[src/rtl/sd_block_cache_pkg.sv]
// Shared constants and FSM state encoding for the single-entry SD block cache.
package sd_block_cache_pkg;

  localparam int unsigned ADDR_W = 32;
  localparam int unsigned OFF_W  = 9;
  localparam int unsigned BLK_W  = ADDR_W - OFF_W;

  typedef enum logic [2:0] {
    IDLE    = 3'd0,
    WB_REQ  = 3'd1,
    WB_WAIT = 3'd2,
    RD_REQ  = 3'd3,
    RD_WAIT = 3'd4
  } cache_state_e;

endpackage

[src/rtl/sd_block_cache_if.sv]
// Client and SPI-engine signals of the block cache.
//   read/write/addr  client request (master drives)
//   ready/write_ram  hit indications back to the client
//   busy             SPI engine status (master drives)
//   read_spi/write_spi/block  transfer requests to the SPI engine
interface sd_block_cache_if;
  import sd_block_cache_pkg::*;

  logic              read;
  logic              write;
  logic [ADDR_W-1:0] addr;
  logic              busy;
  logic              ready;
  logic              write_ram;
  logic              read_spi;
  logic              write_spi;
  logic [BLK_W-1:0]  block;

  modport master (
    output read, write, addr, busy,
    input  ready, write_ram, read_spi, write_spi, block
  );

  modport slave (
    input  read, write, addr, busy,
    output ready, write_ram, read_spi, write_spi, block
  );

endinterface

[src/rtl/sd_block_cache.sv]
// Single-entry write-back cache tracking which 512-byte SD block is held in the
// external block RAM. Misses sequence an optional write-back then a fill.
//   clk    system clock
//   rst_n  asynchronous active-low reset
//   bus    sd_block_cache_if.slave: client request/ready, SPI request/busy
module sd_block_cache
  import sd_block_cache_pkg::*;
(
  input  logic               clk,
  input  logic               rst_n,
  sd_block_cache_if.slave    bus
);

  cache_state_e     state_q, state_d;
  logic [BLK_W-1:0] tag_q, tag_d;
  logic             valid_q, valid_d;
  logic             dirty_q, dirty_d;
  logic             read_spi_q, write_spi_q;
  logic [BLK_W-1:0] addr_blk;
  logic             req;
  logic             hit;
  logic             ready_c;
  logic             write_ram_c;
  logic             unused_off;

  assign addr_blk   = bus.addr[ADDR_W-1:OFF_W];
  assign unused_off = ^bus.addr[OFF_W-1:0];
  assign req        = bus.read | bus.write;
  assign hit        = valid_q & (addr_blk == tag_q);

  // State, tag and strobe registers; strobes follow the next state so they
  // assert the cycle after a miss is sampled.
  always_ff @(posedge clk or negedge rst_n) begin
    if (!rst_n) begin
      state_q     <= IDLE;
      tag_q       <= '0;
      valid_q     <= 1'b0;
      dirty_q     <= 1'b0;
      read_spi_q  <= 1'b0;
      write_spi_q <= 1'b0;
    end else begin
      state_q     <= state_d;
      tag_q       <= tag_d;
      valid_q     <= valid_d;
      dirty_q     <= dirty_d;
      read_spi_q  <= (state_d == RD_REQ);
      write_spi_q <= (state_d == WB_REQ);
    end
  end

  // Next-state and hit decode.
  always_comb begin
    state_d     = state_q;
    tag_d       = tag_q;
    valid_d     = valid_q;
    dirty_d     = dirty_q;
    ready_c     = 1'b0;
    write_ram_c = 1'b0;

    unique case (state_q)
      IDLE: begin
        ready_c     = req & hit;
        write_ram_c = bus.write & hit;
        if (bus.write && hit) begin
          dirty_d = 1'b1;
        end
        if (req && !hit && !bus.busy) begin
          if (valid_q && dirty_q) begin
            state_d = WB_REQ;
          end else begin
            tag_d   = addr_blk;
            state_d = RD_REQ;
          end
        end
      end
      WB_REQ: begin
        if (bus.busy) state_d = WB_WAIT;
      end
      WB_WAIT: begin
        if (!bus.busy) begin
          dirty_d = 1'b0;
          tag_d   = addr_blk;
          state_d = RD_REQ;
        end
      end
      RD_REQ: begin
        if (bus.busy) state_d = RD_WAIT;
      end
      RD_WAIT: begin
        if (!bus.busy) begin
          valid_d = 1'b1;
          dirty_d = 1'b0;
          state_d = IDLE;
        end
      end
      default: state_d = IDLE;
    endcase
  end

  assign bus.ready     = ready_c;
  assign bus.write_ram = write_ram_c;
  assign bus.read_spi  = read_spi_q;
  assign bus.write_spi = write_spi_q;
  // Tag already holds the new block while filling and the old one while writing back.
  assign bus.block     = tag_q;

endmodule

[src/flat_wrapper.sv]
// flat-port wrapper written by rule: the top's interface ports become plain ports
module sd_block_cache_flat import sd_block_cache_pkg::*;
  (clk, rst_n, bus_read, bus_write, bus_addr, bus_busy, bus_ready, bus_write_ram, bus_read_spi, bus_write_spi, bus_block);
  sd_block_cache_if bus_i ();
  input  logic clk;
  input  logic rst_n;
  input wire logic [$bits(bus_i.read)-1:0] bus_read;
  input wire logic [$bits(bus_i.write)-1:0] bus_write;
  input wire logic [$bits(bus_i.addr)-1:0] bus_addr;
  input wire logic [$bits(bus_i.busy)-1:0] bus_busy;
  output wire logic [$bits(bus_i.ready)-1:0] bus_ready;
  output wire logic [$bits(bus_i.write_ram)-1:0] bus_write_ram;
  output wire logic [$bits(bus_i.read_spi)-1:0] bus_read_spi;
  output wire logic [$bits(bus_i.write_spi)-1:0] bus_write_spi;
  output wire logic [$bits(bus_i.block)-1:0] bus_block;
  assign bus_i.read = bus_read;
  assign bus_i.write = bus_write;
  assign bus_i.addr = bus_addr;
  assign bus_i.busy = bus_busy;
  assign bus_ready = bus_i.ready;
  assign bus_write_ram = bus_i.write_ram;
  assign bus_read_spi = bus_i.read_spi;
  assign bus_write_spi = bus_i.write_spi;
  assign bus_block = bus_i.block;
  sd_block_cache u_core (.clk(clk), .rst_n(rst_n), .bus(bus_i));
endmodule
[config.mk]
export PLATFORM = asap7
export DESIGN_NAME = sd_block_cache_flat
export DESIGN_NICKNAME = d
export VERILOG_FILES = /design/src/rtl/sd_block_cache_pkg.sv /design/src/rtl/sd_block_cache_if.sv /design/src/rtl/sd_block_cache.sv /design/src/flat_wrapper.sv
export SDC_FILE = /design/constraint.sdc
export NUM_CORES = 1
export LEC_CHECK = 0
export BUFFER_PORTS_ARGS = -buffer_cell BUFx2_ASAP7_75t_R
export CAP_MARGIN = 40
export CORE_MARGIN = 1.2
export CORE_UTILIZATION = 35
export CORNER = WC
export DETAILED_ROUTE_END_ITERATION = 6
export SLEW_MARGIN = 20
export SYNTH_ARGS = -nofsm -noshare
export SYNTH_HDL_FRONTEND = slang
export SYNTH_SLANG_ARGS = --single-unit
[constraint.sdc]
# times in ps, capacitances in fF
create_clock -name clk -period 440 [get_ports clk]
set_clock_uncertainty 20 [all_clocks]
set_input_delay 44 -clock clk [delete_from_list [all_inputs] [get_ports clk]]
set_output_delay 44 -clock clk [all_outputs]
set_load 0.5 [all_outputs]
Word level (Yosys, flattened, before mapping)
Cells that the tools add are included.

Bitwise operators: 5. Eq/ne operators: 12. Reduce and logical (&&, ||, !) cells: 13. Mux-type cells: 16.

Operator list (number): 23-bit two-way mux (3); 23-bit case mux with 2 select lines (1); 23-bit equality test (1); 3-bit two-way mux (5); 3-bit case mux with 5 select lines (1); 3-bit by 2-bit equality test with 1-bit output (second input constant) (3); 3-bit by 1-bit equality test with 1-bit output (second input constant) (2); 2-bit inequality test (second input constant) (3); 1-bit logical AND (4); 1-bit two-way mux (4); 2-bit by 1-bit inequality test with 1-bit output (second input constant) (2); 4-bit AND reduction (1); 2-bit nonzero test (2); 1-bit AND (3); 3-bit equality test (second input constant) (1); 3-bit logical NOT (1); 3-bit AND reduction (1); 1-bit logical NOT (2); 2-bit two-way mux (1); 1-bit case mux with 2 select lines (1); 2-bit AND reduction (1); 2-bit OR reduction (1); 1-bit inverter (1); 1-bit bitwise OR (1).

Register bits: 30. Logic and storage cells: 52. Input port bits: 37. Output and inout bits: 27.

Depth between registers and ports, before layout
Gate-level depths: netlist of the first run.

Depth in word-level cells: 8. Depth in mapped cells: 8.

Worst setup path after synthesis of the first run
No wires, ideal clock.

Path kind: flip-flop to flip-flop. From: register u_core.tag_q[6], in the netlist u_core.bus.block[6]. To: register u_core.write_spi_q, in the netlist u_core.bus.write_spi. Buffers on the path: 3. Slack: -23.9 ps. Required time: 387.6 ps. Cell stages (with the launch flop): 9. Data arrival time: 411.4 ps. Library setup time: 32.4 ps. Cells stage by stage: DFFASRHQNx1 > OA22x2 > AND4x1 > AND5x2 > AND4x1 > BUFx6f > BUFx3 > OA211x2 > BUFx6f.

Longest elaborated chain between the ends: 8.

RTL lines: start: declaration (RTL line sd_block_cache.sv:15) `logic [BLK_W-1:0] tag_q, tag_d;`; start signal: assignment (RTL line sd_block_cache.sv:43) `tag_q <= tag_d;`; 23-bit equality test (RTL line sd_block_cache.sv:29) `assign hit = valid_q & (addr_blk == tag_q);`; 1-bit AND (RTL line sd_block_cache.sv:29); 1-bit logical NOT (RTL line sd_block_cache.sv:67) `if (req && !hit && !bus.busy) begin`; 1-bit logical AND (2 in series) (RTL line sd_block_cache.sv:67); 3-bit two-way mux (RTL line sd_block_cache.sv:67); 3-bit case mux with 5 select lines (RTL line sd_block_cache.sv:60) `unique case (state_q)`; 3-bit by 1-bit equality test with 1-bit output (RTL line sd_block_cache.sv:47) `write_spi_q <= (state_d == WB_REQ);`; end signal: assignment (RTL line sd_block_cache.sv:47); end: declaration (RTL line sd_block_cache.sv:18) `logic read_spi_q, write_spi_q;`.

No other way between the ends. A chain may end at the register's enable or synchronous reset.

Final worst setup path of the first run
From: register u_core.tag_q[6], in the netlist u_core.bus.block[6]. To: output port bus_ready.

Longest elaborated chain between the ends: 4.

RTL lines: 23-bit equality test (RTL line sd_block_cache.sv:29); 1-bit AND (RTL line sd_block_cache.sv:29); 1-bit AND (RTL line sd_block_cache.sv:62) `ready_c = req & hit;`; 1-bit two-way mux (RTL line sd_block_cache.sv:60); end: declaration (RTL line flat_wrapper.sv:11) `output wire logic [$bits(bus_i.ready)-1:0] bus_ready;`.

No other way between the ends.

==> run summary, run 1 <==
PLACED DESIGN
----------------------------------------------------------------------------------------
Input/output buffers                                                                  54
Placer congestion estimate                                                         0.538
Dpl ws                                                                          -34.4 ps
Number of cells in the design after placement                                        337
Total half-perimeter wirelength after legalization and detailed placement         465 um
Post-DP Area                                                                   33.9 um^2

STA
----------------------------------------------------------------------------------------
Transition time at the pin with the least slew margin                             204 ps
Number of hold violations in the final report                                          0
Peak clock frequency supported by timing                                        1830 MHz
Final critical-path setup slack                                                  -108 ps
Slew HR                                                                            36.1%
Number of setup violations in the final report                                        30
Final Max Tran Viols                                                                   0
Unrepaired setup endpoints after global routing                                      yes
Worst Hold Slack                                                                 4.45 ps
Post-layout minimum cycle time                                                    548 ps
Total Neg Setup Slack                                                           -1370 ps
Final worst-path cycle share                                                        124%

GLOBAL ROUTING
----------------------------------------------------------------------------------------
First-pass GRT wire length                                                        996 um
GRT Total Usage                                                                    6.38%
Sum of overflow across all layers after global routing                                 0
Via count of the first global-routing pass                                          2115
Largest net degree at the start of global routing                                     31

LAYOUT
----------------------------------------------------------------------------------------
Top library cells by usage in the layout, fill and taps aside               BUFx2_ASAP7_75t_R, INVx1_ASAP7_75t_R, DFFASRHQNx1_ASAP7_75t_R, TIEHIx1_ASAP7_75t_R, OA211x2_ASAP7_75t_R
# diodes                                                                               0
Core occupancy in the finished layout                                              53.6%
Share of final-layout standard cells stronger than drive strength 1                53.5%
Net count of the finished layout                                                     365
Non-Filler Cell Area, Final                                                    38.5 um^2
Layout Cells excl Fill                                                               391
Multi-input combinational cell area                                            12.3 um^2
Synth-to-layout area growth                                                        46.9%
Count of filler cells inserted in the layout                                         441
Most frequent standard cell in the layout excluding fill and tap cells      BUFx2_ASAP7_75t_R
Combined flip-flop and latch cell area                                         11.4 um^2

FLOORPLAN
----------------------------------------------------------------------------------------
Placeable core region                                                          71.9 um^2
Horizontal die dimension                                                         11.1 um
Site row count                                                                        31
Overall die area                                                                122 um^2
Starting utilization of the core area                                              36.5%
Die height                                                                       11.1 um
Number of top-level pins                                                              64

CRITICAL PATH
----------------------------------------------------------------------------------------
Crit. End Element                                                            output port
Largest driver fanout on the critical path                                             3
Slowest CP cell                                                             DFFASRHQNx1_ASAP7_75t_R
Data arrival time of the critical path                                            484 ps
Element type at the critical path start                                        flip-flop
Start-to-end type of the worst setup path                                   flip-flop to output port
Most Frequent Cell on Critical Path                                         AND4x1_ASAP7_75t_R
Worst endpoint required time                                                      376 ps
Cell Chain, Critical Path                                                   OA22x2, AND4x1, AND5x2, AND4x1, AND3x2, OA21x2, BUFx3
Critical path's largest stage delay                                               106 ps

SYNTH
----------------------------------------------------------------------------------------
Ys Warns                                                                               1
FF+latch count, synth                                                                 30
Cell area after synthesis                                                      26.2 um^2
Sequential element share of the synthesized area                                   43.4%
Post-Synthesis Cells                                                                 185
Count of distinct cell types in the synthesized netlist                               30
Avg Cell Area, Syn                                                            0.142 um^2

POWER AND IR DROP
----------------------------------------------------------------------------------------
Sequential power share                                                             33.1%
Comb power frac                                                                    54.3%
Leakage Power                                                                     410 nW
Pwr/cell area                                                               9370 nW/um^2
Internal Pwr Total                                                              0.244 mW
Clock network fraction of total power                                              12.6%
Switching power                                                                 0.117 mW
Peak ir drop on the vdd network                                                  2.04 mV
Design Power                                                                    0.361 mW
Net Sw Frac                                                                        32.3%

DRT
----------------------------------------------------------------------------------------
Routed len/inst                                                                  1.62 um
First drt pass iteration count                                                         4
Via count normalized by instance count                                              5.93
Via count                                                                           2320
Routed WL                                                                         635 um
Remaining design rule violation count                                                  0
Number of routed nets with antenna violations                                          0
Detailed Route Iter0 Violations                                                       35

RUN STATUS
----------------------------------------------------------------------------------------
Status                                                                      complete, but fails checks
Violations in the final reports                                             negative setup slack

WORST HOLD PATH
----------------------------------------------------------------------------------------
Hold/Removal Path Class                                                     input pin to flip-flop

JOB
----------------------------------------------------------------------------------------
Max cap viols                                                                          0

CTS
----------------------------------------------------------------------------------------
Worst-Skew Late Latency                                                            75 ps
Clk sinks                                                                             30
Clock tree from TritonCTS                                                          built
Total CTS buffers                                                                      5
Root cell of the clock tree                                                 BUFx2_ASAP7_75t_R
Clock transition at the registers of the reported paths                            44 ps
H-tree level count                                                                     2
Worst-case clock buffer depth                                                          2

## per-layer routing
metal  routed length (um)  share of wire (%)  track usage [%]
M3                    289                 46             11.5
M2                    241                 38             14.7
M6                      0                  0                0
M4                     62                9.8             2.19
M7                      0                  0                0
M5                     42                6.6             3.18
## cells by family (layout without fill, tap and decap cells)
group / after synthesis / after routing / synth area share (%)
simple gates: 29 / 29 / 11.0
compound gates: 67 / 67 / 27.6
other cells: 1 / 30 / 0.167
flops: 30 / 30 / 43.4
buf+inv: 45 / 160 / 9.62
xor+xnor: 13 / 13 / 8.23
## Yosys cell counts (all sizes together)
library cell	n	area, um^2
AOI21	2	0.233
AND5	2	0.408
XNOR2	2	0.321
TIEHI	1	0.0437
OR5	1	0.117
AND3	3	0.262
NAND2	6	0.525
OR3	3	0.262
AOI22	2	0.292
OR2	2	0.175
XOR2	11	1.84
OAI22	1	0.146
OR4	1	0.102
AND4	4	0.408
INV	33	1.44
AND2	4	0.350
DFFASRHQN	30	11.4
NOR2	3	0.262
OA21	5	0.510
AOI211	1	0.175
OAI21	2	0.233
OA22	1	0.146
AO21	25	2.19
AO221	2	0.292
OA211	26	3.03
BUF	12	1.08
## state kept, by name, indices dropped and copies added (netlist names)
register              count
u_core.bus.block         23
u_core.bus.read_spi       1
u_core.bus.write_spi      1
u_core.dirty_q            1
u_core.state_q            3
u_core.valid_q            1
## worst paths after layout
check	startpoint	end	slack [ps]	depth (start not counted)
worst min register to register	u_core.valid_q	u_core.valid_q	89	2
max in group asynchronous	rst_n	u_core.bus.write_spi	321	3
worst min-delay path	bus_addr[29]	u_core.bus.block[20]	4	3
worst max register to register	u_core.bus.block[6]	u_core.bus.block[5]	-54	8
min in group asynchronous	rst_n	u_core.bus.block[0]	22	3
worst max-delay path	u_core.bus.block[6]	bus_ready	-108	7
## power by group through the flow
stage	Sequential [mW]	Clock (mW)	Combinational [mW]
2_1_floorplan	0.121	0	0.127
3_3_place_gp	0.121	0	0.183
3_5_place_dp	0.122	0	0.184
4_1_cts	0.119	0.0459	0.194
5_1_grt	0.122	0.0482	0.208
6_report	0.119	0.0454	0.196
## worst max-delay path, delay by kind of cell (launching register included)
family | cells | cell delay [ps]
and+or+nand+nor | 4 | 204
AOI/OAI and AO/OA | 2 | 76
buffers and inverters | 1 | 23
DFF | 1 | 106
## timing repair
action	CTS	global route
setup buffers	5	4
hold endpoints to repair	55	12
pin swaps	6	2
cloned	3	0
gates resized for setup	11	10
setup endpoints to repair	29	29
hold buffers	26	10
## area by class of cell
cell class / count / area share, %
timing repair buffer: 119 / 24.6
multi-input combinational: 109 / 31.9
sequential: 30 / 29.5
inverter: 33 / 3.75
clock buffer: 8 / 2.12
tie: 30 / 3.41
tap: 62 / 4.69
Power figures use the tool's default switching activity.
==> run 2, diff against run 1 <==
--- a/config.mk
+++ b/config.mk
@@ -15,3 +15,4 @@
 export SYNTH_ARGS = -nofsm -noshare
 export SYNTH_HDL_FRONTEND = slang
 export SYNTH_SLANG_ARGS = --single-unit
+export TNS_END_PERCENT = 10
==> run 2 against run 1 <==
Against the previous run:
- critical path depth stayed put
- the run still ends with negative setup slack unresolved
- first-iteration DRC count is 130% higher
- worst hold slack worse by 1.4 ps
- fmax is 1.6% higher
- routed wire length is 1.3% lower
- sequential share of layout area is 1.4 points higher
- final cell count is 3.8% lower
- non-clock buffer count is 14 lower
- die area stayed put
- flip-flop and latch count stayed put
- via count is 3.2% lower
- combinational power is 2% lower
==> run summary, run 2 (synthesis gave the netlist of run 1 again) <==
POWER AND IR DROP
----------------------------------------------------------------------------------------
Leakage Power                                                                     360 nW   was 410 nW
Peak ir drop on the vdd network                                                  1.99 mV   was 2.04 mV
Pwr/cell area                                                               9370 nW/um^2   about the same
Design Power                                                                    0.344 mW   was 0.361 mW

DRT
----------------------------------------------------------------------------------------
First drt pass iteration count                                                         4   unchanged
Via count                                                                           2246   was 2320
Via count normalized by instance count                                              5.97   was 5.93
Routed len/inst                                                                  1.67 um   was 1.62 um
Remaining design rule violation count                                                  0   unchanged
Detailed Route Iter0 Violations                                                       80   was 35
Routed WL                                                                         627 um   was 635 um
Number of routed nets with antenna violations                                          0   unchanged

CRITICAL PATH
----------------------------------------------------------------------------------------
Worst endpoint required time                                                      376 ps   about the same
Cell Chain, Critical Path                                                   XOR2x1, AND5x1, AND3x1, AND4x1, AND3x2, OA21x2, BUFx3   was OA22x2, AND4x1, AND5x2, AND4x1, AND3x2, OA21x2, BUFx3
Slowest CP cell                                                             DFFASRHQNx1_ASAP7_75t_R   unchanged
Crit. End Element                                                            output port   unchanged
Reg-to-Reg Start                                                            u_core.bus.block[7]   was u_core.bus.block[6]
Element type at the critical path start                                        flip-flop   unchanged
Critical Path Sink                                                             bus_ready   unchanged
Launch point of the critical path                                           u_core.bus.block[7]   was u_core.bus.block[6]
RR Endpoint                                                                 u_core.bus.write_spi   was u_core.bus.block[5]
Length in cells of the worst reg-to-reg path                                           8   unchanged
Start-to-end type of the worst setup path                                   flip-flop to output port   unchanged
Largest driver fanout on the critical path                                             3   unchanged
Data arrival time of the critical path                                            475 ps   was 484 ps
Reg2Reg Setup Slack                                                               -30 ps   was -54 ps
Critical path's largest stage delay                                               102 ps   was 106 ps

CTS
----------------------------------------------------------------------------------------
Root cell of the clock tree                                                 BUFx2_ASAP7_75t_R   unchanged
H-tree level count                                                                     2   unchanged
Worst-case clock buffer depth                                                          2   unchanged
Total CTS buffers                                                                      5   unchanged
Clock transition at the registers of the reported paths                            42 ps   was 44 ps
Clk sinks                                                                             30   unchanged
Worst-Skew Late Latency                                                            73 ps   was 75 ps
Clock tree from TritonCTS                                                          built   unchanged

STA
----------------------------------------------------------------------------------------
Final Max Tran Viols                                                                   0   unchanged
Final critical-path setup slack                                                 -99.1 ps   was -108 ps
Number of hold violations in the final report                                          0   unchanged
Final worst-path cycle share                                                        123%   was 124%
Transition time at the pin with the least slew margin                             211 ps   was 204 ps
Unrepaired setup endpoints after global routing                                      yes   unchanged
Total Neg Setup Slack                                                            -819 ps   was -1370 ps
Number of setup violations in the final report                                        28   was 30
Slew HR                                                                            34.2%   was 36.1%
Post-layout minimum cycle time                                                    539 ps   was 548 ps
Peak clock frequency supported by timing                                        1860 MHz   was 1830 MHz

PLACED DESIGN
----------------------------------------------------------------------------------------
Placer congestion estimate                                                         0.546   was 0.538
Total half-perimeter wirelength after legalization and detailed placement         473 um   was 465 um
Post-DP Area                                                                   34.1 um^2   was 33.9 um^2
Input/output buffers                                                                  54   unchanged

GLOBAL ROUTING
----------------------------------------------------------------------------------------
Largest net degree at the start of global routing                                     31   unchanged
Via count of the first global-routing pass                                          2134   was 2115
GRT Total Usage                                                                    6.41%   was 6.38%
First-pass GRT wire length                                                       1010 um   was 996 um
Sum of overflow across all layers after global routing                                 0   unchanged

LAYOUT
----------------------------------------------------------------------------------------
# diodes                                                                               0   unchanged
Most frequent standard cell in the layout excluding fill and tap cells      BUFx2_ASAP7_75t_R   unchanged
Count of filler cells inserted in the layout                                         456   was 441
Non-Filler Cell Area, Final                                                    36.8 um^2   was 38.5 um^2
Top library cells by usage in the layout, fill and taps aside               BUFx2_ASAP7_75t_R, INVx1_ASAP7_75t_R, DFFASRHQNx1_ASAP7_75t_R, TIEHIx1_ASAP7_75t_R, OA211x2_ASAP7_75t_R   unchanged
Synth-to-layout area growth                                                        40.3%   was 46.9%
Net count of the finished layout                                                     351   was 365
Largest register FFs                                                                  23   unchanged
Core occupancy in the finished layout                                              51.2%   was 53.6%
Share of final-layout standard cells stronger than drive strength 1                51.0%   was 53.5%

FLOORPLAN
----------------------------------------------------------------------------------------
Number of top-level pins                                                              64   unchanged
Overall die area                                                                122 um^2   unchanged
Starting utilization of the core area                                              36.5%   unchanged
Site row count                                                                        31   unchanged
Die height                                                                       11.1 um   unchanged
Horizontal die dimension                                                         11.1 um   unchanged
Placeable core region                                                          71.9 um^2   unchanged

RUN STATUS
----------------------------------------------------------------------------------------
Violations in the final reports                                             negative setup slack   unchanged
Status                                                                      complete, but fails checks   unchanged

JOB
----------------------------------------------------------------------------------------
Max cap viols                                                                          0   unchanged

WORST HOLD PATH
----------------------------------------------------------------------------------------
Hold/Removal Path Class                                                     input pin to async pin   was input pin to flip-flop

==> run 2: changes by cell type in the layout (fill, tap and decap cells not counted), sizes merged <==
| cell | delta |
|---|---|
| BUF | -15 |
==> run 2: through the flow <==
stage	hold WS, ps	setup WS [ps]	cells
6_report	3.02	-99.1	376
5_1_grt	0.107	-116	376
4_1_cts	2.15	-104	372
3_5_place_dp	64.6	-27.6	341
3_3_place_gp	64.3	-21.9	341
2_1_floorplan	-4.25	-13.0	214
==> run 2: layout make-up <==
cell class,count,area [um^2],area share (%)
timing repair buffer,105,8.03,21.8
sequential,30,11.4,30.9
clock buffer,7,0.510,1.39
tie,30,1.31,3.57
tap,62,1.81,4.92
multi-input combinational,109,12.3,33.4
inverter,33,1.44,3.93
==> run 2: worst max-delay path: cells and delay by family, from the launching register on <==
family,cells,cell delay [ps]
and+or+nand+nor,4,206
DFF,1,102
xor gates and xnor gates,1,38
AOI/OAI and AO/OA,1,33
buffers and inverters,1,23
==> run 2: what timing repair did <==
item / 4_1_cts / 5_1_grt
pin swaps: 8 / 7
endpoints found under the hold margin: 54 / 3
gates resized for setup: 3 / 1
setup endpoints to repair: 27 / 29
setup buffers: 0 / 1
hold buffers: 24 / 3
==> run 2: worst min path at each step <==
stage               slack [ps]          from                    to  cells after the start
floorplan                   -4         rst_n   u_core.bus.block[0]                      0
global placement            64  bus_addr[23]  u_core.bus.block[14]                      2
detailed placement          65  bus_addr[12]   u_core.bus.block[3]                      2
CTS                          2  bus_addr[12]   u_core.bus.block[3]                      3
global route               0.1  bus_addr[23]  u_core.bus.block[14]                      3
finish                       3         rst_n   u_core.bus.block[3]                      2
==> run 2: where the power goes <==
part,total [mW],internal [mW],switching (mW)
combinational,0.192,0.118,0.0736
sequential,0.119,0.0987,0.0206
clock,0.0328,0.0125,0.0203
total,0.344,0.230,0.114
==> run 2: per-layer routing <==
metal / part of all wire, % / vias up / wire length, um / GRT usage, %
M7: 0 / - / 0 / 0
M6: 0 / 0 / 0 / 0
M5: 5.3 / 0 / 33 / 2.88
M4: 9.7 / 33 / 61 / 2.25
M3: 47 / 137 / 296 / 12.3
M2: 37 / 1223 / 235 / 14.0
M1: - / 853 / - / -
==> run 3, diff against run 2 <==
--- a/config.mk
+++ b/config.mk
@@ -8,9 +8,10 @@
 export BUFFER_PORTS_ARGS = -buffer_cell BUFx2_ASAP7_75t_R
 export CAP_MARGIN = 40
 export CORE_MARGIN = 1.2
-export CORE_UTILIZATION = 35
+export CORE_UTILIZATION = 40
 export CORNER = WC
 export DETAILED_ROUTE_END_ITERATION = 6
+export PLACE_DENSITY = 0.68
 export SLEW_MARGIN = 20
 export SYNTH_ARGS = -nofsm -noshare
 export SYNTH_HDL_FRONTEND = slang
==> run 3 against run 2 <==
Against the previous run:
- the flow still finishes with violations (negative setup slack)
- worst hold slack lost 0.95 ps
- combinational power barely moved
- setup slack lost 2.9 ps
- power increased by 1.7%
- cell area grew 1.9%
- first-iteration DRC count shrank 48%
- utilization rose by 8.3 points
- sequential power hardly changed
- sequential share of layout area down 0.58 points
- global-route usage is 0.37 points higher
==> run summary, run 3 (synthesis gave the netlist of run 1 again) <==
DRT
----------------------------------------------------------------------------------------
First drt pass iteration count                                                         3   was 4
Routed WL                                                                         627 um   unchanged
Detailed Route Iter0 Violations                                                       42   was 80
Via count normalized by instance count                                              6.09   was 5.97
Remaining design rule violation count                                                  0   unchanged
Number of routed nets with antenna violations                                          0   unchanged
Via count                                                                           2333   was 2246
Routed len/inst                                                                  1.64 um   was 1.67 um

FLOORPLAN
----------------------------------------------------------------------------------------
Overall die area                                                                110 um^2   was 122 um^2
Site row count                                                                        29   was 31
Die height                                                                       10.5 um   was 11.1 um
Number of top-level pins                                                              64   unchanged
Starting utilization of the core area                                              41.6%   was 36.5%
Horizontal die dimension                                                         10.5 um   was 11.1 um
Placeable core region                                                          63.0 um^2   was 71.9 um^2

CRITICAL PATH
----------------------------------------------------------------------------------------
Element type at the critical path start                                        flip-flop   unchanged
Start-to-end type of the worst setup path                                   flip-flop to output port   unchanged
Length in cells of the worst reg-to-reg path                                           7   was 8
Largest driver fanout on the critical path                                             3   unchanged
Data arrival time of the critical path                                            478 ps   was 475 ps
Worst endpoint required time                                                      376 ps   about the same
Reg2Reg Setup Slack                                                               -42 ps   was -30 ps
Launch point of the critical path                                           u_core.bus.block[6]   was u_core.bus.block[7]
Critical Path Sink                                                             bus_ready   unchanged
Reg-to-Reg Start                                                            u_core.bus.block[6]   was u_core.bus.block[7]
RR Endpoint                                                                 u_core.bus.block[13]   was u_core.bus.write_spi
Crit. End Element                                                            output port   unchanged

STA
----------------------------------------------------------------------------------------
Final Max Tran Viols                                                                   0   unchanged
Unrepaired setup endpoints after global routing                                      yes   unchanged
Slew HR                                                                            36.1%   was 34.2%
Number of hold violations in the final report                                          0   unchanged
Transition time at the pin with the least slew margin                             204 ps   was 211 ps
Final critical-path setup slack                                                  -102 ps   was -99.1 ps
Number of setup violations in the final report                                        27   was 28
Final worst-path cycle share                                                        123%   about the same
Peak clock frequency supported by timing                                        1850 MHz   was 1860 MHz
Post-layout minimum cycle time                                                    542 ps   was 539 ps

POWER AND IR DROP
----------------------------------------------------------------------------------------
Design Power                                                                    0.350 mW   was 0.344 mW
Pwr/cell area                                                               9350 nW/um^2   was 9370 nW/um^2
Leakage Power                                                                     368 nW   was 360 nW
Peak ir drop on the vdd network                                                  2.11 mV   was 1.99 mV

RUN STATUS
----------------------------------------------------------------------------------------
Status                                                                      complete, but fails checks   unchanged
Violations in the final reports                                             negative setup slack   unchanged

CTS
----------------------------------------------------------------------------------------
Worst-Skew Late Latency                                                            75 ps   was 73 ps
Clock transition at the registers of the reported paths                            46 ps   was 42 ps
Clk sinks                                                                             30   unchanged
H-tree level count                                                                     2   unchanged
Worst-case clock buffer depth                                                          2   unchanged
Root cell of the clock tree                                                 BUFx2_ASAP7_75t_R   unchanged
Total CTS buffers                                                                      5   unchanged
Clock tree from TritonCTS                                                          built   unchanged

JOB
----------------------------------------------------------------------------------------
Max cap viols                                                                          0   unchanged

PLACED DESIGN
----------------------------------------------------------------------------------------
Number of cells in the design after placement                                        339   was 341
Total half-perimeter wirelength after legalization and detailed placement         449 um   was 473 um
Post-DP Area                                                                   34.1 um^2   about the same
Input/output buffers                                                                  54   unchanged
Placer congestion estimate                                                         0.566   was 0.546
Dpl ws                                                                          -34.6 ps   was -27.6 ps

LAYOUT
----------------------------------------------------------------------------------------
Combined flip-flop and latch cell area                                         11.4 um^2   unchanged
Net count of the finished layout                                                     362   was 351
# diodes                                                                               0   unchanged
Synth-to-layout area growth                                                        42.9%   was 40.3%
Core occupancy in the finished layout                                              59.5%   was 51.2%
Non-Filler Cell Area, Final                                                    37.5 um^2   was 36.8 um^2
Most frequent standard cell in the layout excluding fill and tap cells      BUFx2_ASAP7_75t_R   unchanged
Largest register FFs                                                                  23   unchanged
Multi-input combinational cell area                                            12.3 um^2   about the same
Count of filler cells inserted in the layout                                         352   was 456
Top library cells by usage in the layout, fill and taps aside               BUFx2_ASAP7_75t_R, INVx1_ASAP7_75t_R, DFFASRHQNx1_ASAP7_75t_R, TIEHIx1_ASAP7_75t_R, OA211x2_ASAP7_75t_R   unchanged
Layout Cells excl Fill                                                               383   was 376
Share of final-layout standard cells stronger than drive strength 1                52.3%   was 51.0%

GLOBAL ROUTING
----------------------------------------------------------------------------------------
Busiest metal layer after global routing                                              M2   unchanged
Via count of the first global-routing pass                                          2205   was 2134
M3 usage in global routing                                                         12.6%   was 12.3%
First-pass GRT wire length                                                        969 um   was 1010 um
Largest net degree at the start of global routing                                     31   unchanged
GR Layer Usage M2                                                                  14.3%   was 14.0%
GR Util M4                                                                         2.67%   was 2.25%
GRT Total Usage                                                                    6.78%   was 6.41%
Sum of overflow across all layers after global routing                                 0   unchanged

WORST HOLD PATH
----------------------------------------------------------------------------------------
Hold/Removal Path Class                                                     input pin to async pin   unchanged

## run 3: metrics by stage
step                      hold WS, ps  TNS [ps]
after floorplan                 -4.25      -235
after global placement           64.1      -758
after detailed placement         64.6      -799
after CTS                        1.48     -1151
after global routing            0.149     -1534
final                            2.07     -1099
## run 3: timing repair
item	CTS	global route
gates resized for setup	2	0
pin swaps	3	2
endpoints found under the setup margin	28	29
endpoints found under the hold margin	53	12
setup buffers	2	0
hold buffers	23	12
cloned	0	0
## run 3: per-layer routing
| layer | part of all wire [%] | routed length (um) |
|---|---|---|
| M2 | 34 | 215 |
| M6 | 0 | 0 |
| M7 | 0 | 0 |
| M5 | 7.3 | 46 |
| M4 | 11 | 70 |
| M3 | 47 | 295 |
## run 3: worst min path at each step
| stage | start | end | slack, ps |
|---|---|---|---|
| floorplan | rst_n | u_core.bus.block[0] | -4 |
| global placement | bus_addr[23] | u_core.bus.block[14] | 64 |
| detailed placement | bus_addr[18] | u_core.bus.block[9] | 65 |
| CTS | bus_addr[23] | u_core.bus.block[14] | 1 |
| global route | bus_addr[24] | u_core.bus.block[15] | 0.1 |
| finish | rst_n | u_core.bus.block[0] | 2 |
## run 3: area by class of cell
cell class,count,share of cell area [%]
well taps,58,4.51
clock buffers,6,1.44
tie cells,30,3.50
repair buffers,116,23.4
clock inverters,1,0.195
multi-input cells,109,32.8
flip-flops and latches,30,30.4
inverters,33,3.85
## run 3: worst max-delay path: stages, from the launching register on
cell                     delay (ps)
DFFASRHQNx1_ASAP7_75t_R         105
OA22x2_ASAP7_75t_R               43
AND4x1_ASAP7_75t_R               49
AND5x2_ASAP7_75t_R               53
AND4x1_ASAP7_75t_R               47
AND3x1_ASAP7_75t_R               47
OA21x2_ASAP7_75t_R               36
BUFx3_ASAP7_75t_R                23
## run 3: power by group
group / switching (mW) / internal [mW] / total, mW
Clock: 0.0207 / 0.0158 / 0.0365
Combinational: 0.0754 / 0.119 / 0.195
Sequential: 0.0202 / 0.0986 / 0.119
